--- config.mk ---
export PLATFORM = asap7
export DESIGN_NAME = frame_config_sequencer_flat
export DESIGN_NICKNAME = d
export VERILOG_FILES = /design/src/rtl/frame_config_sequencer_if.sv /design/src/rtl/frame_config_sequencer.sv /design/src/flat_wrapper.sv
export SDC_FILE = /design/constraint.sdc
export NUM_CORES = 1
export LEC_CHECK = 0
export ABC_AREA = 0
export ABC_CLOCK_PERIOD_IN_PS = 330
export BUFFER_PORTS_ARGS = -buffer_cell BUFx2_ASAP7_75t_R
export CAP_MARGIN = 25
export CORE_MARGIN = 0.75
export CORE_UTILIZATION = 49
export CORNER = TC
export CTS_CLUSTER_DIAMETER = 20
export DETAILED_ROUTE_END_ITERATION = 10
export HOLD_SLACK_MARGIN = 6.0
export PLACE_DENSITY_LB_ADDON = 0.15
export SLEW_MARGIN = 5
export SYNTH_ARGS = -nofsm -noshare
export SYNTH_HDL_FRONTEND = slang
export SYNTH_SLANG_ARGS = --single-unit
--- constraint.sdc ---
# times in ps, capacitances in fF
create_clock -name CLK -period 330 [get_ports CLK]
set_clock_uncertainty 20 [all_clocks]
set_input_delay 16.5 -clock CLK [delete_from_list [all_inputs] [get_ports CLK]]
set_output_delay 16.5 -clock CLK [all_outputs]
set_load 3 [all_outputs]
--- src/rtl/frame_config_sequencer_if.sv ---
// -----------------------------------------------------------------------------
// frame_config_sequencer_if
// Bitstream word stream carried from the configuration controller into the
// column sequencer.
//   s_data  : 32-bit bitstream word
//   s_valid : s_data valid
//   s_ready : sequencer accepts word (transfer = s_valid & s_ready)
// master : word source (drives s_data/s_valid, observes s_ready)
// slave  : the sequencer (observes s_data/s_valid, drives s_ready)
// -----------------------------------------------------------------------------
interface frame_config_sequencer_if;
   logic [31:0] s_data;
   logic        s_valid;
   logic        s_ready;

   modport master (output s_data, output s_valid, input s_ready);
   modport slave  (input s_data, input s_valid, output s_ready);
endinterface

--- src/rtl/frame_config_sequencer.sv ---
// -----------------------------------------------------------------------------
// frame_config_sequencer
// Converts a bitstream word stream into the FrameData / FrameStrobe config bus
// of one fabric column. Hunts for SyncWord, decodes frame headers
// (idx = bits[4:0], cnt = bits[15:8]) and writes cnt data words into
// consecutive frames starting at idx, each followed by a one-hot strobe.
// Ports:
//   CLK            : configuration clock, rising edge
//   resetn         : synchronous active-low reset
//   bs             : bitstream stream (slave modport: s_data/s_valid/s_ready)
//   FrameData      : registered frame data to the tiles
//   FrameStrobe    : one-hot frame write strobe, one-cycle pulse
//   busy           : session in progress (state != HUNT)
//   err            : sticky error (bad header index or frame overrun)
//   frames_written : saturating count of strobes issued
// -----------------------------------------------------------------------------
module frame_config_sequencer #(
   parameter int          FrameBitsPerRow = 32,
   parameter int          MaxFramesPerCol = 20,
   parameter logic [31:0] SyncWord        = 32'hFAB0_FAB1
) (
   input  logic                       CLK,
   input  logic                       resetn,
   frame_config_sequencer_if.slave    bs,
   output logic [FrameBitsPerRow-1:0] FrameData,
   output logic [MaxFramesPerCol-1:0] FrameStrobe,
   output logic                       busy,
   output logic                       err,
   output logic [15:0]                frames_written
);

   localparam logic [1:0] ST_HUNT   = 2'd0;
   localparam logic [1:0] ST_HEADER = 2'd1;
   localparam logic [1:0] ST_DATA   = 2'd2;
   localparam logic [1:0] ST_STROBE = 2'd3;

   localparam logic [4:0] LAST_PTR = 5'(MaxFramesPerCol - 1);
   localparam logic [MaxFramesPerCol-1:0] ONE_HOT0 = {{(MaxFramesPerCol-1){1'b0}}, 1'b1};

   logic [1:0]                 state_q, state_d;
   logic [4:0]                 ptr_q, ptr_d;
   logic [7:0]                 cnt_q, cnt_d;
   logic                       err_q, err_d;
   logic [FrameBitsPerRow-1:0] data_q, data_d;
   logic [MaxFramesPerCol-1:0] strobe_q, strobe_d;
   logic [15:0]                fw_q, fw_d;
   logic                       ready_q, ready_d;

   logic       xfer;
   logic [4:0] hdr_idx;
   logic [7:0] hdr_cnt;

   assign xfer    = bs.s_valid & ready_q;
   assign hdr_idx = bs.s_data[4:0];
   assign hdr_cnt = bs.s_data[15:8];

   always_comb begin
      state_d  = state_q;
      ptr_d    = ptr_q;
      cnt_d    = cnt_q;
      err_d    = err_q;
      data_d   = data_q;
      fw_d     = fw_q;
      strobe_d = '0;
      case (state_q)
         ST_HUNT: begin
            if (xfer && (bs.s_data == SyncWord)) begin
               state_d = ST_HEADER;
               err_d   = 1'b0;
            end
         end
         ST_HEADER: begin
            if (xfer) begin
               if (hdr_cnt == 8'd0) begin
                  // Zero-length header means we lost framing: resync quietly.
                  state_d = ST_HUNT;
               end else if (hdr_idx > LAST_PTR) begin
                  err_d   = 1'b1;
                  state_d = ST_HUNT;
               end else begin
                  ptr_d   = hdr_idx;
                  cnt_d   = hdr_cnt;
                  state_d = ST_DATA;
               end
            end
         end
         ST_DATA: begin
            if (xfer) begin
               data_d  = bs.s_data;
               state_d = ST_STROBE;
            end
         end
         default: begin
            // Strobe is registered out of this state, so it fires one cycle
            // after FrameData was loaded and while it is still stable.
            strobe_d = ONE_HOT0 << ptr_q;
            if (fw_q != 16'hFFFF) fw_d = fw_q + 16'd1;
            cnt_d = cnt_q - 8'd1;
            if (cnt_q == 8'd1) begin
               state_d = ST_HEADER;
            end else if (ptr_q == LAST_PTR) begin
               // Column overrun: no wrap-around into frame 0.
               err_d   = 1'b1;
               state_d = ST_HUNT;
            end else begin
               ptr_d   = ptr_q + 5'd1;
               state_d = ST_DATA;
            end
         end
      endcase
      // Ready is registered from the next state so it is glitch-free and
      // already low for the whole strobe cycle.
      ready_d = (state_d != ST_STROBE);
   end

   always_ff @(posedge CLK) begin
      if (!resetn) begin
         state_q  <= ST_HUNT;
         ptr_q    <= '0;
         cnt_q    <= '0;
         err_q    <= 1'b0;
         data_q   <= '0;
         strobe_q <= '0;
         fw_q     <= '0;
         ready_q  <= 1'b0;
      end else begin
         state_q  <= state_d;
         ptr_q    <= ptr_d;
         cnt_q    <= cnt_d;
         err_q    <= err_d;
         data_q   <= data_d;
         strobe_q <= strobe_d;
         fw_q     <= fw_d;
         ready_q  <= ready_d;
      end
   end

   assign bs.s_ready     = ready_q;
   assign FrameData      = data_q;
   assign FrameStrobe    = strobe_q;
   assign busy           = (state_q != ST_HUNT);
   assign err            = err_q;
   assign frames_written = fw_q;

endmodule

--- src/flat_wrapper.sv ---
// flat-port wrapper written by rule: the top's interface ports become plain ports
module frame_config_sequencer_flat 
#(
   parameter int          FrameBitsPerRow = 32,
   parameter int          MaxFramesPerCol = 20,
   parameter logic [31:0] SyncWord        = 32'hFAB0_FAB1
)
  (CLK, resetn, FrameData, FrameStrobe, busy, err, frames_written, bs_s_data, bs_s_valid, bs_s_ready);
  frame_config_sequencer_if bs_i ();
  input  logic CLK;
  input  logic resetn;
  output logic [FrameBitsPerRow-1:0] FrameData;
  output logic [MaxFramesPerCol-1:0] FrameStrobe;
  output logic busy;
  output logic err;
  output logic [15:0] frames_written;
  input wire logic [$bits(bs_i.s_data)-1:0] bs_s_data;
  input wire logic [$bits(bs_i.s_valid)-1:0] bs_s_valid;
  output wire logic [$bits(bs_i.s_ready)-1:0] bs_s_ready;
  assign bs_i.s_data = bs_s_data;
  assign bs_i.s_valid = bs_s_valid;
  assign bs_s_ready = bs_i.s_ready;
  frame_config_sequencer #(.FrameBitsPerRow(FrameBitsPerRow), .MaxFramesPerCol(MaxFramesPerCol), .SyncWord(SyncWord)) u_core (.CLK(CLK), .resetn(resetn), .bs(bs_i), .FrameData(FrameData), .FrameStrobe(FrameStrobe), .busy(busy), .err(err), .frames_written(frames_written));
endmodule
==> summary.md, run 1 <==
| Metric | Value |
|---|---|
| Crit. End Element | flip-flop |
| Post CTS Setup Buffer Count | 0 |
| Number of fillers in the final layout | between 500 and 600 |
| Via Count | around 4.7k |
| Sequential fraction of design power | 49.8% |
| Clock Latency Late Sink | 65 ps |
| Tightest Pin Transition | 82.0 ps |
| Finished Layout Cells | 749 |
| Worst endpoint data arrival time | 343 ps |
| Hold wc startpoint | bs_s_data[12] |
| Number of port buffers | 105 |
| 1st-iter DRT viols | between 100 and 150 |
| Int Power | 479 uW |
| Vias/cell | roughly 6.3 |
| Final GP Congestion | 0.557 |
| Distinct cells, synth | 29 |
| Area grow syn2layout | 35.8% |
| H-tree depth | 3 |
| Largest net degree at the start of global routing | 66 |
| Hold slack | 7.83 ps |
| Logic gate share of total power | 5.6% |
| Initial Util | 49.8% |
| Num rows | 39 |
| Hold Path Stages | 6 |
| Vias in the first global route | 4543 |
| Worst-path fanout max | 65 |
| CTS Buffer Depth | 2 |
| Routed wire length | 1210 um |
| Switching part of the total | between 20% and 30% |
| TritonCTS clock tree | done |
| Placed Instances | roughly 630 |
| Nets | 701 |
| Max IR drop VDD | 5.17 mV |
| Area of the die | 149 um^2 |
| ANT cells | 0 |
| Grt total ovfl | 0 |
| Critical Setup Path Class | flip-flop to flip-flop |
| Slew headroom | 74.4% |
| HPWL after DPL | 789 um |
| Period utilisation layout | between 90% and 100% |
| First-pass GRT wire length | 2000 um |
| Root Buffer | BUFx4 |
| Cells after synthesis | ~450 |
| Sinks on Clock Net | between 80 and 90 |
| Drt drc | 0 |
| PwrDens | 7980 mW/mm^2 |
| TritonCTS Buffers | 9 |
| Power share of the clock group | 44.6% |
| Register area share after synthesis | 44.2% |
| Hold Fails Final Rpt | 0 |
| Min Tclk post-route | between 300 and 400 ps |
| Die H | 12.2 um |
| Slew Viols, Final | 0 |
| FF-to-FF End | u_core.FrameData[2] |
| Max-cap violation count | 0 |
| Switching power total | 130 uW |
| Wire length per cell | ~1.6 um |
| First drt pass iteration count | 2 |
| Nature of the critical path startpoint | flip-flop |
| Post-route ant nets | 0 |
| Core area | 113 um^2 |
| Worst r2r path cells | 7 |
| Worst hold-check path type | input port to flip-flop |
| Syn nets | 488 |
| I/O pins | 106 |
| RSZ-0062 raised after global routing | no |
| Hold endpoint | u_core.cnt_q[4] |
| Clock-pin slew of the registers on the worst-case setup and hold paths | 27 ps |
| Mean post-synth cell area | around 0.12 um^2 |
| Warnings from Yosys | 1 |
| Status | complete, no violations |
| Fmax | 3230 MHz |
| R2R setup slack | 20 ps |
| Die X | 12.2 um |
| Req. time, crit path | 364 ps |
| Final Setup Violations | 0 |
| Post-synthesis cell area | 56.1 um^2 |
| FF+latch count, synth | 85 |
| Share of cells above drive strength 1 | 47.7% |
| Worst R2R Start | u_core.state_q[0] |
| GRT Overall Usage | between 10% and 20% |
| Leakage | 80.6 nW |
==> synthesized netlist by cell type, drive strengths merged <==
| library cell | count | share of area [%] |
|---|---|---|
| AO21 | 17 | 2.7 |
| AO22 | 1 | 0.23 |
| OAI22 | 1 | 0.26 |
| XNOR2 | 2 | 0.57 |
| AND4 | 21 | 3.8 |
| OR4 | 12 | 2.2 |
| AND2 | 16 | 2.6 |
| AND5 | 3 | 0.62 |
| AOI22 | 1 | 0.26 |
| INV | 92 | 7.2 |
| BUF | 25 | 3.4 |
| AND3 | 24 | 3.7 |
| NAND3 | 1 | 0.29 |
| OAI21 | 14 | 2.9 |
| OA21 | 9 | 1.6 |
| NOR2 | 6 | 0.94 |
| AOI21 | 6 | 1.2 |
| AO32 | 6 | 1.2 |
| OA22 | 1 | 0.26 |
| NOR3 | 1 | 0.29 |
| OR3 | 11 | 1.7 |
| AOI221 | 1 | 0.36 |
| OR2 | 6 | 0.94 |
| DFFHQN | 85 | 44 |
| OA211 | 42 | 8.7 |
| OR5 | 3 | 0.62 |
| NAND2 | 46 | 7.2 |
==> cells in the final DEF (no fill, tap or decap), types with 2 or more instances in the layout <==
cell type / n
BUFx2: 210
OAI21x1: 14
NAND2x1: 46
BUFx4: 9
OR5x1: 3
NOR2x1: 6
AND5x1: 3
OA211x2: 42
DFFHQNx1: 84
BUFx24: 3
AND3x1: 24
AO32x1: 6
BUFx3: 15
OR4x1: 12
AOI21x1: 6
AO21x1: 17
AND4x1: 21
AND2x2: 15
OR2x2: 6
OR3x1: 11
INVx1: 92
BUFx10: 2
XNOR2x2: 2
OA21x2: 9
==> layer usage <==
layer  track usage, %  wire length, um
M7                  0                0
M6                  0                0
M5               3.68               40
M4               3.64              116
M3               19.9              581
M2               22.2              470
==> layout make-up <==
class,count,area (um^2),area share [%]
clock buffers,13,2.43,3.19
clock inverters,3,0.292,0.383
inverters,92,4.02,5.28
multi-input cells,251,25.4,33.3
flip-flops and latches,85,24.8,32.5
well taps,78,2.27,2.98
repair buffers,227,17.0,22.3
==> registers in the layout, indices dropped and copies added (netlist names) <==
name                   flops
u_core.FrameData          32
u_core.bs.s_ready          1
u_core.cnt_q               8
u_core.state_q             2
u_core.FrameStrobe        20
u_core.frames_written     16
u_core.err                 1
u_core.ptr_q               5
==> repair_timing <==
action                                 in CTS  in global routing
gates resized for setup                     0                  1
endpoints found under the hold margin      67                  3
setup endpoints to repair                   0                 15
hold buffers                              102                  3
==> cells by family (layout without fill, tap and decap cells) <==
logic type / after synthesis / after routing / share of synthesized area (%)
flip-flops: 85 / 85 / 44.2
AND/OR/NAND/NOR: 150 / 150 / 24.9
AO/OA/AOI/OAI: 99 / 99 / 19.8
buffers and inverters: 117 / 335 / 10.5
XOR/XNOR: 2 / 2 / 0.572
==> how the worst max path moves through the flow <==
| stage | start | to | slack [ps] | cells past startpoint |
|---|---|---|---|---|
| 2_1_floorplan | u_core.frames_written[0] | u_core.frames_written[2] | -1 | 7 |
| 3_3_place_gp | u_core.frames_written[4] | u_core.frames_written[11] | 23 | 7 |
| 3_5_place_dp | u_core.frames_written[4] | u_core.frames_written[11] | 19 | 7 |
| 4_1_cts | u_core.state_q[0] | u_core.FrameData[17] | 20 | 7 |
| 5_1_grt | u_core.state_q[0] | u_core.FrameData[2] | 3 | 7 |
| 6_report | u_core.state_q[0] | u_core.FrameData[2] | 20 | 7 |
==> through the flow <==
| step | power, mW | TNS (ps) | utilization, % | area (um^2) | worst slack [ps] |
|---|---|---|---|---|---|
| floorplan | 0.324 | -1.23 | - | 56.1 | -1.23 |
| global placement | 0.335 | 0 | 58.5 | 65.8 | 23.0 |
| detailed placement | 0.335 | 0 | 58.5 | 65.8 | 19.3 |
| CTS | 0.608 | 0 | 67.5 | 76.0 | 19.8 |
| global route | 0.620 | 0 | 67.7 | 76.2 | 3.05 |
| finish | 0.608 | 0 | 67.7 | 76.2 | 20.4 |
==> worst max-delay path, stage by stage, from the launching register on <==
cell	delay (ps)
DFFHQNx2	77
INVx1	23
BUFx3	26
OR3x1	30
BUFx10	36
NAND2x1	22
OA211x2	29
BUFx2	18
==> power groups by stage <==
stage	combinational, mW	sequential [mW]	clock, mW
5_1_grt	0.0357	0.303	0.282
3_5_place_dp	0.0190	0.316	0
3_3_place_gp	0.0189	0.316	0
4_1_cts	0.0329	0.303	0.273
2_1_floorplan	0.00795	0.316	0
6_report	0.0341	0.303	0.272
No activity file was read; power rests on OpenSTA's default activity.
==> run 2, diff against run 1 <==
Settings changed: CORE_MARGIN 0.75 to default.
==> run 2 against run 1 <==
Register-to-register slack lost 10 ps. Global-route usage decreased by 0.66 points. Critical path depth shrank 1. Sequential power barely moved. Hold slack gained 0.82 ps. Fmax down 3.2%. Die area increased by 8.4%. Routed wire length up 2.7%. Non-clock buffer count is 2 lower. Combinational power shrank 2%. Count of clock-buffer cells in the layout shrank 1. Final area decreased by 0.13%. Critical path type unchanged. Largest power group unchanged. Highest routed layer unchanged.
==> summary.md, run 2 (synthesis results as in run 1) <==
| Metric | Value |
|---|---|
| PwrDens | 7710 mW/mm^2 |
| ANT cells | 0 |
| Root Buffer | BUFx4 |
| Sequential fraction of design power | a little over 50% |
| Delay-heaviest family, CP | buffers and inverters |
| Final GP Congestion | 0.537 |
| Slew headroom | around two thirds |
| First drt pass iteration count | 2 |
| TritonCTS Buffers | 9 |
| Max FFs per register | 32 |
| Nature of the critical path startpoint | flip-flop |
| TritonCTS clock tree | done |
| M4 wire len | 144 um |
| GRT Overall Usage | a little under a tenth |
| Clock-pin slew of the registers on the worst-case setup and hold paths | 28 ps |
| Vias in the first global route | 4497 |
| Max-cap violation count | 0 |
| Leakage | 79.6 nW |
| Worst path max stage delay | 85 ps |
| Post-route ant nets | 0 |
| HPWL after DPL | between 800 and 900 um |
| Most frequent cells in the layout | 208 x BUFx2, 92 x INVx1, 84 x DFFHQNx1 |
| Die H | 12.7 um |
| RSZ-0062 raised after global routing | no |
| Routed wire length | 1240 um |
| Via Count | 4724 |
| Worst endpoint data arrival time | 354 ps |
| Share of cells above drive strength 1 | 47.5% |
| Power share of the clock group | a little over two fifths |
| Int Power | ~450 uW |
| Die X | 12.7 um |
| Status | complete, no violations |
| Area of the die | ~160 um^2 |
| Req. time, crit path | 364 ps |
| Area grow syn2layout | 35.6% |
| Sinks on Clock Net | 85 |
| Slew Viols, Final | 0 |
| Commonest non-fill, non-tap cell in the layout | BUFx2 |
| Largest net degree at the start of global routing | 65 |
| H-tree depth | 3 |
| Nets | 699 |
| Vias/cell | about 6.3 |
| Max IR drop VDD | 3.54 mV |
| Design area | 76.1 um^2 |
| M3 WL post-DR | 591 um |
| CTS Buffer Depth | 2 |
| Min Tclk post-route | 320 ps |
| Hold slack | 8.64 ps |
| Switching part of the total | between 20% and 30% |
| Clock Latency Late Sink | 66 ps |
| Setup WS pre-CTS | 15.0 ps |
| Num rows | 39 |
| Number of fillers in the final layout | ~600 |
| Final Setup Violations | 0 |
| Logic gate share of total power | 5.7% |
| CP max-delay cell | DFFHQNx2 |
| Worst-path fanout max | 64 |
| Number of port buffers | between 100 and 150 |
| Grt total ovfl | 0 |
| Hold Fails Final Rpt | 0 |
| Crit. End Element | flip-flop |
| Post-DP Area | 65.7 um^2 |
| Switching power total | about 130 uW |
| Wl on M2 | roughly 460 um |
| Initial Util | 50.1% |
| First-pass GRT wire length | 2030 um |
| Cells along the critical path | BUFx3 > OR3x1 > BUFx6f > NAND2x1 > OA211x2 > BUFx2 |
| Core area | 112 um^2 |
| Worst hold-check path type | input port to flip-flop |
| Tightest Pin Transition | 105 ps |
| CP bufs+invs | 3 |
| Critical Setup Path Class | flip-flop to flip-flop |
| Wire length per cell | 1.66 um |
| Setup WS post-layout | about 10 ps |
| Fmax | between 3000 and 4000 MHz |
| Period utilisation layout | 96.9% |
| Drt drc | 0 |
| I/O pins | between 100 and 150 |
| 1st-iter DRT viols | 81 |
==> run 2: cell types whose count changed in the layout (fill, tap and decap cells not counted), sizes merged <==
cell and delta:
BUF -3, CKINVDC +2, INV -1
==> run 2: layout make-up <==
type	instances	area (um^2)	area share, %
multi-input combinational	251	25.4	33.4
sequential	85	24.8	32.6
clock inverter	4	0.889	1.17
tap	78	2.27	2.99
clock buffer	12	2.00	2.62
timing repair buffer	225	16.7	22.0
inverter	92	4.02	5.29
==> run 2: routing by layer <==
metal  track usage, %  vias to the layer above  share of wire [%]
M2               20.2                     2430                 37
M1                  -                     1947                  -
M4               4.79                       62                 12
M7                  0                        -                  0
M5               2.92                        0                3.5
M6                  0                        0                  0
M3               18.4                      285                 48
==> run 2: worst min-delay path: cells and delay by family <==
kind / cells / cell delay (ps)
compound gates: 2 / 40
simple gates: 1 / 18
buf+inv: 2 / 36
==> run 2: power by group through the flow <==
stage / clock (mW) / combinational, mW / sequential (mW)
final: 0.251 / 0.0333 / 0.303
after global routing: 0.262 / 0.0348 / 0.302
after CTS: 0.253 / 0.0328 / 0.303
after detailed placement: 0 / 0.0189 / 0.316
after global placement: 0 / 0.0188 / 0.316
after floorplan: 0 / 0.00795 / 0.316
==> run 2: path summary, 6_finish.rpt <==
check,depth (start not counted),startpoint,endpoint,slack [ps]
max,6,u_core.state_q[1],u_core.FrameData[17],10
min,5,bs_s_data[9],u_core.cnt_q[1],9
max reg2reg,6,u_core.state_q[1],u_core.FrameData[17],10
min reg2reg,1,u_core.frames_written[15],u_core.frames_written[15],38
==> run 2: per-stage QoR <==
step | util, % | TNS [ps] | power (mW) | instances
after floorplan | - | -1.23 | 0.324 | 453
after global placement | 58.6 | 0 | 0.335 | 628
after detailed placement | 58.6 | 0 | 0.335 | 628
after CTS | 67.9 | 0 | 0.588 | 747
after global routing | 67.9 | 0 | 0.599 | 747
final | 67.9 | 0 | 0.587 | 747
==> run 2: what timing repair did <==
action,in CTS,in global routing
hold endpoints to repair,51,0
hold buffers,103,0
setup buffers,0,0
endpoints found under the setup margin,0,9
resized for setup,0,1
==> run 3, diff against run 2 <==
Settings changed: PLACE_DENSITY from default to 0.82, PLACE_DENSITY_LB_ADDON 0.15 to default.
==> run 3 against run 2 <==
Non-clock buffer count shrank 3. Final area shrank 0.40%. First-iteration DRC count grew 51%. Die area is the same. Sequential share of layout area grew 0.11 points. Power grew 3.4%. Routed wire length grew 3.9%. Combinational power is essentially flat. Final cell count shrank 0.40%. Fmax shrank 1.8%.
==> summary.md, run 3 (synthesis results as in run 1) <==
| Metric | Value |
|---|---|
| Status | complete, no violations |
| Leakage | about 80 nW |
| Final GP Congestion | about 0.57 |
| Worst endpoint data arrival time | ~360 ps |
| Final Setup Violations | 0 |
| Largest net degree at the start of global routing | 49 |
| Via Count | 4752 |
| Drt drc | 0 |
| Switching power total | 128 uW |
| Slew headroom | 71.5% |
| RSZ-0062 raised after global routing | no |
| Setup WS pre-CTS | around 16 ps |
| Sequential fraction of design power | 49.9% |
| Die X | 12.7 um |
| Min Tclk post-route | around 330 ps |
| I/O pins | 106 |
| Max FFs per register | 32 |
| Hold Fails Final Rpt | 0 |
| Area grow syn2layout | 35.1% |
| Wire length per cell | 1.73 um |
| Tightest Pin Transition | ~91 ps |
| H-tree depth | 3 |
| Int Power | approximately 480 uW |
| Period utilisation layout | 98.6% |
| DR top layer | M5 |
| TritonCTS Buffers | 9 |
| Core area | 112 um^2 |
| Worst-path fanout max | 48 |
| Slew Viols, Final | 0 |
| Initial Util | 50.1% |
| Power share of the clock group | 44.6% |
| Root Buffer | BUFx4 |
| Area of the die | 161 um^2 |
| Logic gate share of total power | 5.5% |
| 1st-iter DRT viols | 122 |
| First drt pass iteration count | 4 |
| Crit. End Element | flip-flop |
| Fmax | 3070 MHz |
| ANT cells | 0 |
| Routed wire length | 1290 um |
| Worst hold-check path type | input port to flip-flop |
| Critical Setup Path Class | flip-flop to flip-flop |
| Switching part of the total | about a fifth |
| PwrDens | 8000 mW/mm^2 |
| Wl on M2 | between 400 and 500 um |
| Most frequent cells in the layout | 207 x BUFx2, 92 x INVx1, 85 x DFFHQNx1 |
| Max-cap violation count | 0 |
| M3 WL post-DR | approximately 630 um |
| First-pass GRT wire length | 2120 um |
| GRT Overall Usage | 9.87% |
| Layout Utilization | 67.7% |
| Num rows | 39 |
| Grt total ovfl | 0 |
| CTS Buffer Depth | 2 |
| Vias in the first global route | 4597 |
| Number of port buffers | between 100 and 150 |
| Req. time, crit path | around 360 ps |
| Setup TNS | 0 ps |
| Post-route ant nets | 0 |
| Sinks on Clock Net | 85 |
| Clock Latency Late Sink | 65 ps |
| HPWL after DPL | 845 um |
| Share of cells above drive strength 1 | 47.1% |
| Clock-pin slew of the registers on the worst-case setup and hold paths | about 26 ps |
| Commonest non-fill, non-tap cell in the layout | BUFx2 |
| Nature of the critical path startpoint | flip-flop |
| Die H | approximately 13 um |
| Nets | 696 |
| M4 wire len | between 150 and 200 um |
| Max IR drop VDD | between 4 and 5 mV |
| TritonCTS clock tree | done |
| Vias/cell | 6.39 |
| Setup WS post-layout | 4.52 ps |
run 3: changes by cell type in the layout (fill, tap and decap cells not counted), sizes merged:
cell / previous run / this run
INV: 94 / 95
CKINVDC: 2 / 0
BUF: 237 / 235
run 3: through the flow:
step                instance area (um^2)  hold slack, ps  cells  power, mW
detailed placement                  65.6            34.1    626      0.335
finish                              75.8            8.29    744      0.607
CTS                                 75.8            7.17    744      0.607
global placement                    65.6            33.4    626      0.335
floorplan                           56.1            9.22    453      0.324
global route                        75.8            6.23    744      0.619
run 3: worst max-delay path, stage by stage (launching register included):
cell      delay [ps]
DFFHQNx1          87
INVx1             39
OR3x1             44
BUFx6f            37
NAND2x1           24
OA211x2           30
BUFx2             19
run 3: repair_timing:
action / CTS / global route
hold buffers: 102 / 0
setup buffers: 0 / 0
hold endpoints to repair: 51 / 0
resized for setup: 0 / 0
run 3: final timing paths:
check | startpoint | endpoint | slack [ps] | cells past startpoint
worst min-delay path | bs_s_data[12] | u_core.cnt_q[4] | 8 | 6
worst max register to register | u_core.state_q[0] | u_core.FrameData[17] | 5 | 6
worst min register to register | u_core.frames_written[15] | u_core.frames_written[15] | 37 | 1
worst max-delay path | u_core.state_q[0] | u_core.FrameData[17] | 5 | 6
run 3: area by class of cell:
class / count / area, um^2
multi-input cells: 251 / 25.4
well taps: 78 / 2.27
repair buffers: 222 / 16.6
fillers: 565 / 36.2
inverters: 92 / 4.02
clock inverters: 3 / 0.292
clock buffers: 13 / 2.43
flip-flops and latches: 85 / 24.8
run 3: power groups by stage:
stage / clock network, mW / registers (mW) / logic [mW]
floorplan: 0 / 0.316 / 0.00795
global placement: 0 / 0.316 / 0.0188
detailed placement: 0 / 0.316 / 0.0189
CTS: 0.271 / 0.303 / 0.0328
global route: 0.282 / 0.303 / 0.0350
finish: 0.270 / 0.303 / 0.0336
run 3: per-layer routing:
metal,track usage (%),vias to the layer above
M3,20.2,310
M7,0,-
M5,3.13,0
M4,5.08,55
M1,-,1941
M6,0,0
M2,19.9,2446
